### src/rtl/wowa_result_tx.sv
// wowa_result_tx: captures SAR conversion results on the rising edge of
// result_ready, buffers them in a small FIFO and sends each one as an 8N1
// UART frame on tx.
//
// state  | meaning
// -------+-------------------------------------------------------------
// IDLE   | line high; waits for tx_enable and a buffered byte
// START  | start bit (tx low) for CLKS_PER_BIT cycles
// DATA   | 8 data bits LSB first, CLKS_PER_BIT cycles each
// STOP   | stop bit (tx high) for CLKS_PER_BIT cycles
//
// tx is registered from the current state, so the line lags the state
// register by one cycle. This gives the two-edge capture-to-start-bit
// latency and keeps the line glitch-free.
module wowa_result_tx #(
   parameter int CLKS_PER_BIT = 87,
   parameter int FIFO_DEPTH   = 4
) (
   input  logic       clk,
   input  logic       rst,
   input  logic       result_ready,
   input  logic [7:0] result,
   input  logic       tx_enable,
   output logic       tx,
   output logic       busy,
   output logic [4:0] fifo_level,
   output logic       overflow
);

   localparam int             PW        = (FIFO_DEPTH > 1) ? $clog2(FIFO_DEPTH) : 1;
   localparam int             BW        = 10;
   localparam logic [BW-1:0]  BAUD_LAST = BW'(CLKS_PER_BIT - 1);
   localparam logic [4:0]     DEPTH_L   = 5'(FIFO_DEPTH);

   typedef enum logic [1:0] {
      S_IDLE  = 2'd0,
      S_START = 2'd1,
      S_DATA  = 2'd2,
      S_STOP  = 2'd3
   } state_t;

   state_t        state_q, state_d;
   logic          rr_q, rr_d;
   logic [7:0]    mem_q [FIFO_DEPTH];
   logic [7:0]    mem_d [FIFO_DEPTH];
   logic [PW-1:0] wr_ptr_q, wr_ptr_d;
   logic [PW-1:0] rd_ptr_q, rd_ptr_d;
   logic [4:0]    level_q, level_d;
   logic          ovf_q, ovf_d;
   logic [7:0]    shift_q, shift_d;
   logic [2:0]    bit_q, bit_d;
   logic [BW-1:0] baud_q, baud_d;
   logic          tx_q, tx_d;

   logic          capture;
   logic          fifo_full;
   logic          pop;
   logic          push;
   logic          baud_done;

   assign capture   = result_ready & ~rr_q;
   assign fifo_full = (level_q == DEPTH_L);
   assign baud_done = (baud_q == BAUD_LAST);
   // A full FIFO still accepts a byte when the head is leaving on the same edge.
   assign push      = capture & (~fifo_full | pop);

   // Edge detector, FIFO pointers, level and sticky overflow.
   always_comb begin
      rr_d     = result_ready;
      wr_ptr_d = wr_ptr_q;
      rd_ptr_d = rd_ptr_q;
      level_d  = level_q;
      ovf_d    = ovf_q;
      mem_d    = mem_q;
      if (push) begin
         mem_d[wr_ptr_q] = result;
         wr_ptr_d        = wr_ptr_q + 1'b1;
      end
      if (pop) begin
         rd_ptr_d = rd_ptr_q + 1'b1;
      end
      if (capture && fifo_full && !pop) begin
         ovf_d = 1'b1;
      end
      case ({push, pop})
         2'b10:   level_d = level_q + 5'd1;
         2'b01:   level_d = level_q - 5'd1;
         default: level_d = level_q;
      endcase
   end

   // Frame sequencer: next state, shift register, bit and baud counters.
   always_comb begin
      state_d = state_q;
      shift_d = shift_q;
      bit_d   = bit_q;
      baud_d  = baud_q;
      pop     = 1'b0;
      case (state_q)
         S_IDLE: begin
            if (tx_enable && (level_q != 5'd0)) begin
               pop     = 1'b1;
               shift_d = mem_q[rd_ptr_q];
               bit_d   = 3'd0;
               baud_d  = '0;
               state_d = S_START;
            end
         end
         S_START: begin
            if (baud_done) begin
               baud_d  = '0;
               bit_d   = 3'd0;
               state_d = S_DATA;
            end else begin
               baud_d = baud_q + 1'b1;
            end
         end
         S_DATA: begin
            if (baud_done) begin
               baud_d  = '0;
               shift_d = {1'b0, shift_q[7:1]};
               if (bit_q == 3'd7) begin
                  state_d = S_STOP;
               end else begin
                  bit_d = bit_q + 1'b1;
               end
            end else begin
               baud_d = baud_q + 1'b1;
            end
         end
         S_STOP: begin
            if (baud_done) begin
               baud_d  = '0;
               state_d = S_IDLE;
            end else begin
               baud_d = baud_q + 1'b1;
            end
         end
         default: begin
            baud_d  = '0;
            state_d = S_IDLE;
         end
      endcase
   end

   // Line level follows the current state; registered one cycle later.
   always_comb begin
      tx_d = 1'b1;
      case (state_q)
         S_START: tx_d = 1'b0;
         S_DATA:  tx_d = shift_q[0];
         default: tx_d = 1'b1;
      endcase
   end

   // Control registers with synchronous reset.
   always_ff @(posedge clk) begin
      if (rst) begin
         state_q  <= S_IDLE;
         rr_q     <= 1'b0;
         wr_ptr_q <= '0;
         rd_ptr_q <= '0;
         level_q  <= 5'd0;
         ovf_q    <= 1'b0;
         shift_q  <= 8'd0;
         bit_q    <= 3'd0;
         baud_q   <= '0;
         tx_q     <= 1'b1;
      end else begin
         state_q  <= state_d;
         rr_q     <= rr_d;
         wr_ptr_q <= wr_ptr_d;
         rd_ptr_q <= rd_ptr_d;
         level_q  <= level_d;
         ovf_q    <= ovf_d;
         shift_q  <= shift_d;
         bit_q    <= bit_d;
         baud_q   <= baud_d;
         tx_q     <= tx_d;
      end
   end

   // FIFO storage; contents are don't-care until written, so no reset.
   always_ff @(posedge clk) begin
      mem_q <= mem_d;
   end

   assign tx         = tx_q;
   assign busy       = (state_q != S_IDLE);
   assign fifo_level = level_q;
   assign overflow   = ovf_q;

endmodule

### config.mk
export PLATFORM = ihp-sg13g2
export DESIGN_NAME = wowa_result_tx
export DESIGN_NICKNAME = d
export VERILOG_FILES = /design/src/rtl/wowa_result_tx.sv
export SDC_FILE = /design/constraint.sdc
export NUM_CORES = 1
export LEC_CHECK = 0
export BUFFER_PORTS_ARGS = -buffer_cell sg13g2_buf_2
export CAP_MARGIN = 20
export CORE_ASPECT_RATIO = 0.7
export CORE_MARGIN = 20
export CORE_UTILIZATION = 55
export CTS_CLUSTER_SIZE = 5
export DETAILED_ROUTE_END_ITERATION = 16
export PLACE_DENSITY = 0.78
export SETUP_SLACK_MARGIN = 0.2
export SLEW_MARGIN = 15
export SYNTH_ARGS = -nofsm -noshare
export SYNTH_HDL_FRONTEND = slang
export SYNTH_SLANG_ARGS = --single-unit
### constraint.sdc
create_clock -name clk -period 2.6 [get_ports clk]
set_clock_uncertainty 0.2 [all_clocks]
set_input_delay 0.52 -clock clk [delete_from_list [all_inputs] [get_ports clk]]
set_output_delay 0.52 -clock clk [all_outputs]
set_load 0.005 [all_outputs]
# Word level (Yosys, flattened, before mapping)
# Index checks and enable logic that the tools add are counted.
# totals
register_bits,67
input_bits,12
output_inout_bits,8
wordCells,86
# op_classes
n_addsub,6
magnitude_cmp,3
n_eq_ne,14
mux,27
bitwise_logic,7
n_reduce_logical,15
# ops
operator,count
2-to-1 mux 8 bit,5
bitwise mux 32 bit,1
2-to-1 mux 10 bit,2
one-hot mux 10 bit (2 select lines),1
binary-select mux 8 bit (select 2 bit),1
demux 8 bit (select 2 bit),1
one-hot mux 8 bit (2 select lines),1
2-to-1 mux 3 bit,4
"!= test 2 bit, second input constant",6
"adder 10 x 1 -> 10 bit, second input constant",1
"== test 10 x 7 -> 1 bit, second input constant",1
2-to-1 mux 2 bit,5
one-hot mux 5 bit (2 select lines),1
AND reduction 5 bit,2
one-hot mux 3 bit (3 select lines),1
one-hot mux 2 bit (4 select lines),1
"== test 2 bit, second input constant",3
"greater-or-equal comparator 3 bit, second input constant",2
inverter 2 -> 3 bit,2
nonzero test 2 bit,3
"adder 5 x 1 -> 5 bit, second input constant",1
"== test 5 x 3 -> 1 bit, second input constant",1
nonzero test 5 bit,1
"subtractor 5 x 1 -> 5 bit, second input constant",1
16 further kinds,24

# Longest topological paths before layout
# Gate-level depths: netlist of run 1.
# depth
depth_word,8
depth_mapped,8
ltp_nobuf,6

# Least setup slack after synthesis of run 1
# OpenSTA, ideal clock, no wires.
# synth_path
path_kind,input -> register
start,input result_ready
end,register mem_q[0] in the netlist's numbering
setup_time_ns,0.122
arrival_time_ns,1.327
setup_slack_ns,0.951
cell_stages,5
cell_sequence,nor2b_1 > o21ai_1 > buf_4 > nor3_2 > mux2_1
# synth_via
elab_chain_cells,2
# synth_lines
item,line_no,text
start: declaration,21,"input logic result_ready,"
bitwise AND 1 bit,61,assign capture = result_ready & ~rr_q;
bitwise AND 1 bit,65,assign push = capture & (~fifo_full | pop);
end signal: assignment,185,mem_q <= mem_d;
end: declaration,44,logic [7:0] mem_q [FIFO_DEPTH];
# No other way between the ends.
# A chain may end at the register's enable or synchronous reset.

# Worst setup path in the final report of run 1
# layout_path
start,register baud_q[0]
end,register shift_q[3]
# layout_via
elab_chain_cells,3
# layout_lines
item,line_no,text
start: declaration,52,"logic [BW-1:0] baud_q, baud_d;"
start signal: assignment,178,baud_q <= baud_d;
== test 10 x 7 -> 1 bit,63,assign baud_done = (baud_q == BAUD_LAST);
!= test 2 bit (no source line),-,
AND reduction 3 bit (no source line),-,
end signal: assignment,176,shift_q <= shift_d;
end: declaration,50,"logic [7:0] shift_q, shift_d;"
# No other way between the ends.

==> impl_metrics.csv, run 1 <==
group,metric,value,unit
outcome,status,"finished with violations",
outcome,failed_checks,"fanout limit",
cells_and_area,layout_common_cells,"dfrbpq_1, tiehi, mux2_1",
power,peakVddDrop,0.00470,V
global_route,grt_pass1_wl,15.7,mm
power,leakage,0.247,uW
sta,drv_fanout,1,
cells_and_area,area_delta_synth_final,16.7,%
logic_synthesis,synth_warnings,1,
floorplanning,start_util,58.5,%
clock_network,cts_buffers,17,
setup_path,crit_path_max_fanout,8,
sta,rsz0062_at_grt,"no",
sta,max_freq,502,MHz
detailed_routing,wl_metal4,152,um
placed_design,gp_congestion,0.491,
setup_path,end_kind,"flip-flop",
sta,period_share,76.6,%
logic_synthesis,syn_area_per_cell,20.2,um2
detailed_routing,routedWlPerCell,23.2,um
logic_synthesis,yosys.area.top_type_share,53.9,%
sta,worstMarginPinSlew,0.515,ns
clock_network,cts_num_sinks,67,
sta,setup_violations,0,
power,p_total,3160,uW
sta,holdWs,0.0958,ns
sta,fin_tns_setup,0,ns
detailed_routing,first_iter_violations,119,
logic_synthesis,seq_area_frac_synth,53.9,%
floorplanning,nWellTaps,0,
logic_synthesis,synth_area,0.00609,mm2
sta,hold_viol_final,0,
clock_network,clk_pin_slew,0.03,ns
detailed_routing,drtAntennaViolNets,0,
clock_network,cts_hold_buffers,0,
detailed_routing,metal2_length,4.96,mm
logic_synthesis,synth_cell_types,36,
cells_and_area,nFillCells,483,
job,drv_cap,0,
global_route,grt_start_max_net_pins,17,
global_route,grt_usage,6.55,%
logic_synthesis,ys_ff_latch,67,
clock_network,post_cts_resized,0,
sta,slew_headroom,79.5,%
sta,drv_slew,0,
floorplanning,die_h,128,um
logic_synthesis,synth_area_leader_cell,"dfrbpq_1",
placed_design,io_buffer_count,19,
sta,min_period,1.99,ns
global_route,grt-ovfl-total,0,
clock_network,tritoncts,"built",
power,p_per_area,445,mW/mm2
detailed_routing,totalWireLength,9.62,mm
detailed_routing,drt_pass1_iterations,4,
floorplanning,num_rows,22,
cells_and_area,final_nets,415,
clock_network,cts_max_level,4,
floorplanning,die_area,0.0212,mm2
clock_network,cts-root-buf,"buf_4",
detailed_routing,vias_per_cell,5.77,
placed_design,dp_hpwl,6.94,mm
floorplanning,die_x,166,um
setup_path,cp-start-kind,"flip-flop",
clock_network,clockBufferDepth,2,
logic_synthesis,synth_cells,302,
logic_synthesis,synthTopCellsByArea,"dfrbpq_1, mux2_1, mux4_1",
placed_design,place_area,0.00665,mm2
setup_path,critPathRequiredTime,2.59,ns
floorplanning,core-area,0.0104,mm2
setup_path,arrival,1.98,ns
detailed_routing,num_vias,2390,
cells_and_area,layout-drive-gt1-share,10.6,%
clock_network,clkLatencyLatePin,0.33,ns
floorplanning,ios,20,
cells_and_area,postLayoutCoreUtil,68.2,%
setup_path,critPathKind,"flip-flop to flip-flop",
detailed_routing,wl_metal3,4.50,mm
global_route,antenna_found_initial,0,
min_path,worstHoldPathType,"flip-flop to flip-flop",
cells_and_area,antenna_cells,0,
detailed_routing,drc,0,
clock_network,cts_setup_buffers,0,
cells_and_area,final_cell_area,0.00711,mm2
global_route,grt_pass1_vias,2513,
-- Yosys cell counts, drive strengths merged --
| cell type | n |
|---|---|
| nor3 | 11 |
| and2 | 3 |
| mux2 | 35 |
| or2 | 1 |
| tiehi | 1 |
| nand3b | 8 |
| xor2 | 2 |
| mux4 | 8 |
| a221oi | 10 |
| nand2b | 7 |
| and3 | 1 |
| nor2b | 8 |
| nand3 | 5 |
| or3 | 2 |
| o21ai | 13 |
| a21oi | 28 |
| nand4 | 5 |
| buf | 18 |
| inv | 18 |
| dfrbpq | 67 |
| nor2 | 19 |
| xnor2 | 4 |
| nand2 | 16 |
| a21o | 3 |
| nor4 | 5 |
| or4 | 1 |
| a22oi | 3 |
-- power breakdown --
part | switching (uW) | internal [uW] | total, uW
clock network | 301 | 478 | 780
logic | 246 | 293 | 539
registers | 103 | 1740 | 1840
-- metal layers --
layer	GRT usage (%)	part of all wire [%]
Metal2	16.0	52
Metal3	10.9	47
Metal4	0	1.6
Metal5	0	0.062
-- sequential cells by signal, indices dropped and copies added, names as in the netlist --
signal	count
overflow	1
rr_q	1
mem_q	32
fifo_level	5
wr_ptr_q	2
baud_q	10
state_q	2
rd_ptr_q	2
tx	1
bit_q	3
shift_q	8
-- critical path, stage by stage, from the launching register on --
cell and delay, ns:
dfrbpq_1 0.22, or4_1 0.22, nor4_1 0.45, a22oi_1 0.38, buf_1 0.21, a221oi_1 0.18
-- final timing paths --
check                 start          to  slack [ns]  cells after the start
setup / recovery  baud_q[0]  shift_q[3]        0.61                      5
hold / removal     overflow    overflow         0.1                      2
setup reg to reg  baud_q[0]  shift_q[3]        0.61                      5
hold reg to reg    overflow    overflow         0.1                      2
-- cell type report --
class	instances	area [um2]	share of cell area, %
multi-input cells	198	2490	35.1
flip-flops and latches	67	3280	46.2
repair buffers	34	281	3.96
clock inverters	13	70.8	0.995
tie cells	67	486	6.84
inverters	18	103	1.45
clock buffers	17	392	5.51
-- logic make-up (layout without fill, tap and decap cells) --
| group | count (synthesis) | in the layout | share of synthesized area (%) |
|---|---|---|---|
| buffers and inverters | 36 | 82 | 5.06 |
| other | 1 | 67 | 0.119 |
| xor gates and xnor gates | 6 | 6 | 1.43 |
| and+or+nand+nor | 92 | 92 | 14.3 |
| muxes | 43 | 43 | 15.4 |
| DFF | 67 | 67 | 53.9 |
| AOI/OAI and AO/OA | 57 | 57 | 9.74 |
-- stage by stage --
stage	setup slack, ns	std cells
3_3_place_gp	0.480	384
3_5_place_dp	0.460	384
6_report	0.609	414
5_1_grt	0.499	414
4_1_cts	0.635	414
2_1_floorplan	0.951	368
Power figures use the tool's default switching activity.
==> run 2, diff against run 1 <==
clock period = 2 ns   (was 2.6 ns; I/O delays follow)
==> impl_metrics.csv, run 2 (synthesis gave the netlist of run 1 again) <==
group,metric,value,unit
global_route,grt-ovfl-total,0,
placed_design,gp_congestion,0.486,
detailed_routing,num_vias,2479,
sta,worstMarginPinSlew,0.388,ns
floorplanning,die_x,166,um
setup_path,slowest_stage,"buf_1",
cells_and_area,top_register,"mem_q",
clock_network,cts_setup_buffers,0,
sta,max_freq,587,MHz
outcome,status,"finished with violations",
global_route,grt_usage,6.25,%
placed_design,io_buffer_count,19,
setup_path,slowest_delay,0.26,ns
cells_and_area,top_regs,"mem_q: 32 flops, baud_q: 10 flops, shift_q: 8 flops",
setup_path,cp-start-kind,"flip-flop",
cells_and_area,final_nets,425,
setup_path,r2r_start,"state_q[0]",
clock_network,post_cts_resized,0,
min_path,worstHoldPathType,"input pin to flip-flop",
global_route,antenna_found_initial,0,
setup_path,crit_path_max_fanout,8,
floorplanning,ios,20,
sta,setup_ws,0.295,ns
sta,setup_violations,0,
floorplanning,die_area,0.0212,mm2
setup_path,arrival,1.71,ns
power,leakage,0.244,uW
detailed_routing,first_iter_violations,99,
detailed_routing,totalWireLength,9.45,mm
detailed_routing,vias_per_cell,5.85,
detailed_routing,routedWlPerCell,22.3,um
setup_path,worstSetupEndpoint,"mem_q[8]",
cells_and_area,largest_register_ff_count,32,
cells_and_area,final_cell_area,0.00719,mm2
cells_and_area,area_delta_synth_final,18.0,%
outcome,failed_checks,"fanout limit",
floorplanning,num_rows,22,
cells_and_area,nFillCells,468,
setup_path,path_cells,"nor2_2, inv_4, nor2_2, o21ai_1, buf_1, nor3_2, buf_1, mux2_1",
global_route,grt_start_max_net_pins,17,
global_route,grt_pass1_wl,15.1,mm
detailed_routing,drt_pass1_iterations,4,
floorplanning,die_h,128,um
setup_path,crit_start,"state_q[0]",
cells_and_area,layout-drive-gt1-share,10.6,%
setup_path,reg2regPathDepth,8,
placed_design,place_ws,0.183,ns
power,p_per_area,570,mW/mm2
detailed_routing,drc,0,
job,drv_cap,0,
cells_and_area,antenna_cells,0,
clock_network,cts_buffers,17,
placed_design,dp_hpwl,7.11,mm
clock_network,clockBufferDepth,2,
clock_network,cts_num_sinks,67,
setup_path,r2r_end,"mem_q[8]",
sta,slew_headroom,84.5,%
clock_network,cts-root-buf,"buf_4",
floorplanning,nWellTaps,0,
floorplanning,core-area,0.0104,mm2
floorplanning,start_util,58.5,%
setup_path,critPathRequiredTime,2.01,ns
power,peakVddDrop,0.00496,V
power,p_total,4100,uW
sta,period_share,85.2,%
sta,min_period,1.70,ns
clock_network,clkLatencyLatePin,0.33,ns
global_route,grt_pass1_vias,2491,
setup_path,end_kind,"flip-flop",
setup_path,critPathKind,"flip-flop to flip-flop",
cells_and_area,layout_common_cells,"dfrbpq_1, tiehi, mux2_1",
placed_design,place_area,0.00670,mm2
setup_path,r2r_slack,0.30,ns
clock_network,cts_max_level,4,
clock_network,cts_hold_buffers,0,
sta,drv_fanout,1,
sta,rsz0062_at_grt,"yes",
clock_network,tritoncts,"built",
sta,drv_slew,0,
clock_network,clk_pin_slew,0.03,ns
sta,hold_viol_final,0,
sta,holdWs,0.0464,ns
detailed_routing,drtAntennaViolNets,0,
sta,fin_tns_setup,0,ns
run 2: changes by cell type in the layout (fill, tap and decap cells not counted), sizes merged:
cell / previous run / this run
buf: 51 / 61
run 2: metal layers:
| layer | part of all wire, % | vias to the layer above | track usage [%] | wire [um] |
|---|---|---|---|---|
| Metal5 | 0.021 | - | 0 | 2 |
| Metal4 | 3.1 | 2 | 0 | 293 |
| Metal3 | 48 | 64 | 10.8 | 4520 |
| Metal2 | 49 | 1102 | 14.7 | 4630 |
| Metal1 | - | 1311 | - | - |
run 2: metrics by stage:
step | instances | utilization, %
2_1_floorplan | 368 | -
3_3_place_gp | 391 | 64.3
3_5_place_dp | 391 | 64.3
4_1_cts | 421 | 68.7
5_1_grt | 424 | 69.0
6_report | 424 | 69.0
run 2: layout make-up:
cell class	count	area, um2	area share [%]
clock buffer	17	392	5.45
inverter	18	103	1.44
multi-input combinational	198	2490	34.7
tie	67	486	6.76
clock inverter	13	70.8	0.984
timing repair buffer	44	361	5.02
sequential	67	3280	45.7
run 2: critical path: cells and delay by family (launching register included):
kind | cells | cell delay [ns]
compound gates | 1 | 0.14
simple gates | 3 | 0.35
mux | 1 | 0.23
buf+inv | 3 | 0.45
flops | 1 | 0.21
run 2: power by group:
part	switching [uW]	internal [uW]
clock network	382	621
logic	317	387
registers	129	2260
run 2: how the worst min path moves through the flow:
stage / endpoint / slack, ns / cells after the start / start
2_1_floorplan: overflow / 0.08 / 2 / overflow
3_3_place_gp: overflow / 0.08 / 2 / overflow
3_5_place_dp: overflow / 0.09 / 2 / overflow
4_1_cts: rr_q / 0.04 / 2 / result_ready
5_1_grt: rr_q / 0.03 / 2 / result_ready
6_report: rr_q / 0.05 / 2 / result_ready
==> run 3, diff against run 2 <==
ABC_AREA = 1   (was not set)
==> impl_metrics.csv, run 3 <==
group,metric,value,unit
clock_network,tritoncts,"built",
clock_network,cts_setup_buffers,0,
global_route,grt-ovfl-total,0,
global_route,grt_pass1_wl,16.4,mm
cells_and_area,antenna_cells,0,
setup_path,crit_path_max_fanout,8,
cells_and_area,layout.cells.non_filler,527,
clock_network,cts_max_level,4,
detailed_routing,first_iter_violations,94,
setup_path,end_kind,"flip-flop",
global_route,antenna_found_initial,0,
floorplanning,die_h,128,um
global_route,grt_pass1_vias,2883,
sta,setup_violations,0,
power,peakVddDrop,0.00920,V
global_route,use_metal4,0,%
detailed_routing,wl_metal3,4.61,mm
power,leakage,0.233,uW
clock_network,clkLatencyLatePin,0.33,ns
logic_synthesis,yosys-top-cells-count,"dfrbpq_1, o21ai_1, nand2_1, inv_1, a21oi_1",
detailed_routing,drtAntennaViolNets,0,
placed_design,io_buffer_count,19,
global_route,busiest_layer,"Metal2",
placed_design,gp_congestion,0.483,
clock_network,cts_buffers,17,
sta,min_period,1.58,ns
detailed_routing,wl_metal4,223,um
cells_and_area,final_cell_area,0.00725,mm2
sta,drv_fanout,1,
sta,drv_slew,0,
logic_synthesis,synthTopCellsByArea,"dfrbpq_1, o21ai_1, a21oi_1",
logic_synthesis,seq_area_frac_synth,53.4,%
cells_and_area,layout_common_cells,"dfrbpq_1, tiehi, inv_1",
floorplanning,start_util,58.8,%
logic_synthesis,synth_cells,403,
detailed_routing,drt_pass1_iterations,4,
floorplanning,ios,20,
cells_and_area,layout-drive-gt1-share,10.1,%
floorplanning,die_area,0.0214,mm2
setup_path,arrival,1.59,ns
sta,max_freq,633,MHz
setup_path,critPathRequiredTime,2.01,ns
cells_and_area,area_delta_synth_final,18.0,%
placed_design,place_inst,495,
global_route,grt.metal2_usage,15.9,%
logic_synthesis,ys_ff_latch,67,
detailed_routing,drc,0,
sta,fin_tns_setup,0,ns
global_route,grt_usage,6.63,%
clock_network,cts-root-buf,"buf_4",
cells_and_area,top_regs,"mem_q: 32 flops, baud_q: 10 flops, shift_q: 8 flops",
cells_and_area,largest_register_ff_count,32,
logic_synthesis,synth_cell_types,24,
clock_network,cts_hold_buffers,0,
power,p_per_area,661,mW/mm2
detailed_routing,num_vias,2834,
logic_synthesis,synth_area_leader_cell,"dfrbpq_1",
sta,rsz0062_at_grt,"no",
setup_path,critPathKind,"flip-flop to flip-flop",
sta,period_share,79.0,%
logic_synthesis,synth_most_common_cell,"dfrbpq_1",
detailed_routing,metal2_length,5.03,mm
cells_and_area,top_register,"mem_q",
global_route,use_metal3,11.3,%
setup_path,cp-start-kind,"flip-flop",
cells_and_area,nFillCells,530,
placed_design,place_area,0.00677,mm2
cells_and_area,final_nets,528,
sta,hold_viol_final,0,
clock_network,post_cts_resized,0,
sta,worstMarginPinSlew,0.251,ns
clock_network,clockBufferDepth,2,
clock_network,cts_num_sinks,67,
floorplanning,nWellTaps,0,
job,drv_cap,0,
logic_synthesis,synth_warnings,1,
floorplanning,die_x,166,um
power,p_total,4800,uW
outcome,failed_checks,"fanout limit",
detailed_routing,routedWlPerCell,18.7,um
logic_synthesis,synth_area,0.00615,mm2
min_path,worstHoldPathType,"input pin to flip-flop",
global_route,grt_start_max_net_pins,17,
logic_synthesis,synth_flop_cell,"dfrbpq_1",
sta,slew_headroom,90.0,%
logic_synthesis,yosys.area.top_type_share,53.4,%
detailed_routing,totalWireLength,9.86,mm
clock_network,clk_pin_slew,0.03,ns
detailed_routing,vias_per_cell,5.38,
floorplanning,core-area,0.0105,mm2
outcome,status,"finished with violations",
setup_path,r2r_slack,0.42,ns
logic_synthesis,syn_area_per_cell,15.2,um2
floorplanning,num_rows,22,
placed_design,dp_hpwl,7.45,mm
## run 3: final timing paths
kind,from,endpoint,cells after the start
worst max register to register,fifo_level[2],shift_q[2],8
worst min register to register,bit_q[2],bit_q[2],2
worst max-delay path,fifo_level[2],shift_q[2],8
worst min-delay path,result_ready,rr_q,2
## run 3: critical path: stages, from the launching register on
cell,delay (ns)
dfrbpq_1,0.21
nor2_1,0.10
nand3_1,0.15
nand3_1,0.09
buf_1,0.19
nand2_1,0.22
buf_1,0.16
o21ai_1,0.10
a21oi_1,0.05
## run 3: through the flow
| step | hold WS, ns | utilization (%) | worst slack (ns) |
|---|---|---|---|
| final | 0.0338 | 69.3 | 0.420 |
| after global routing | 0.0192 | 69.3 | 0.301 |
| after CTS | 0.0219 | 69.1 | 0.370 |
| after detailed placement | 0.0781 | 64.7 | 0.284 |
| after global placement | 0.0755 | 64.7 | 0.370 |
| after floorplan | 0.0623 | - | 0.617 |
## run 3: area by class of cell
class                   instances  area, um2  share of cell area (%)
repair buffers                 46        376                    5.18
inverters                      52        283                    3.90
tie cells                      67        486                    6.71
flip-flops and latches         67       3280                    45.3
clock buffers                  17        392                    5.40
clock inverters                13       70.8                   0.976
multi-input cells             265       2360                    32.6
## run 3: routing by layer
layer   vias to the layer above  share of wire [%]
Metal2                     1228                 51
Metal1                     1550                  -
Metal3                       56                 47
Metal5                        -                  0
Metal4                        0                2.3
## run 3: cells by family (layout without fill, tap and decap cells)
logic type,count (synthesis),count (layout),share of synthesized area (%)
xor+xnor,6,6,1.42
simple gates,150,150,20.5
flops,67,67,53.4
buf+inv,70,128,8.03
other cells,1,67,0.118
compound gates,109,109,16.5
## run 3: power by group
part           internal, uW  switching (uW)  total (uW)
Sequential             2430             169        2600
Combinational           453             749        1200
Clock                   621             377         999
Total                  3500            1300        4800
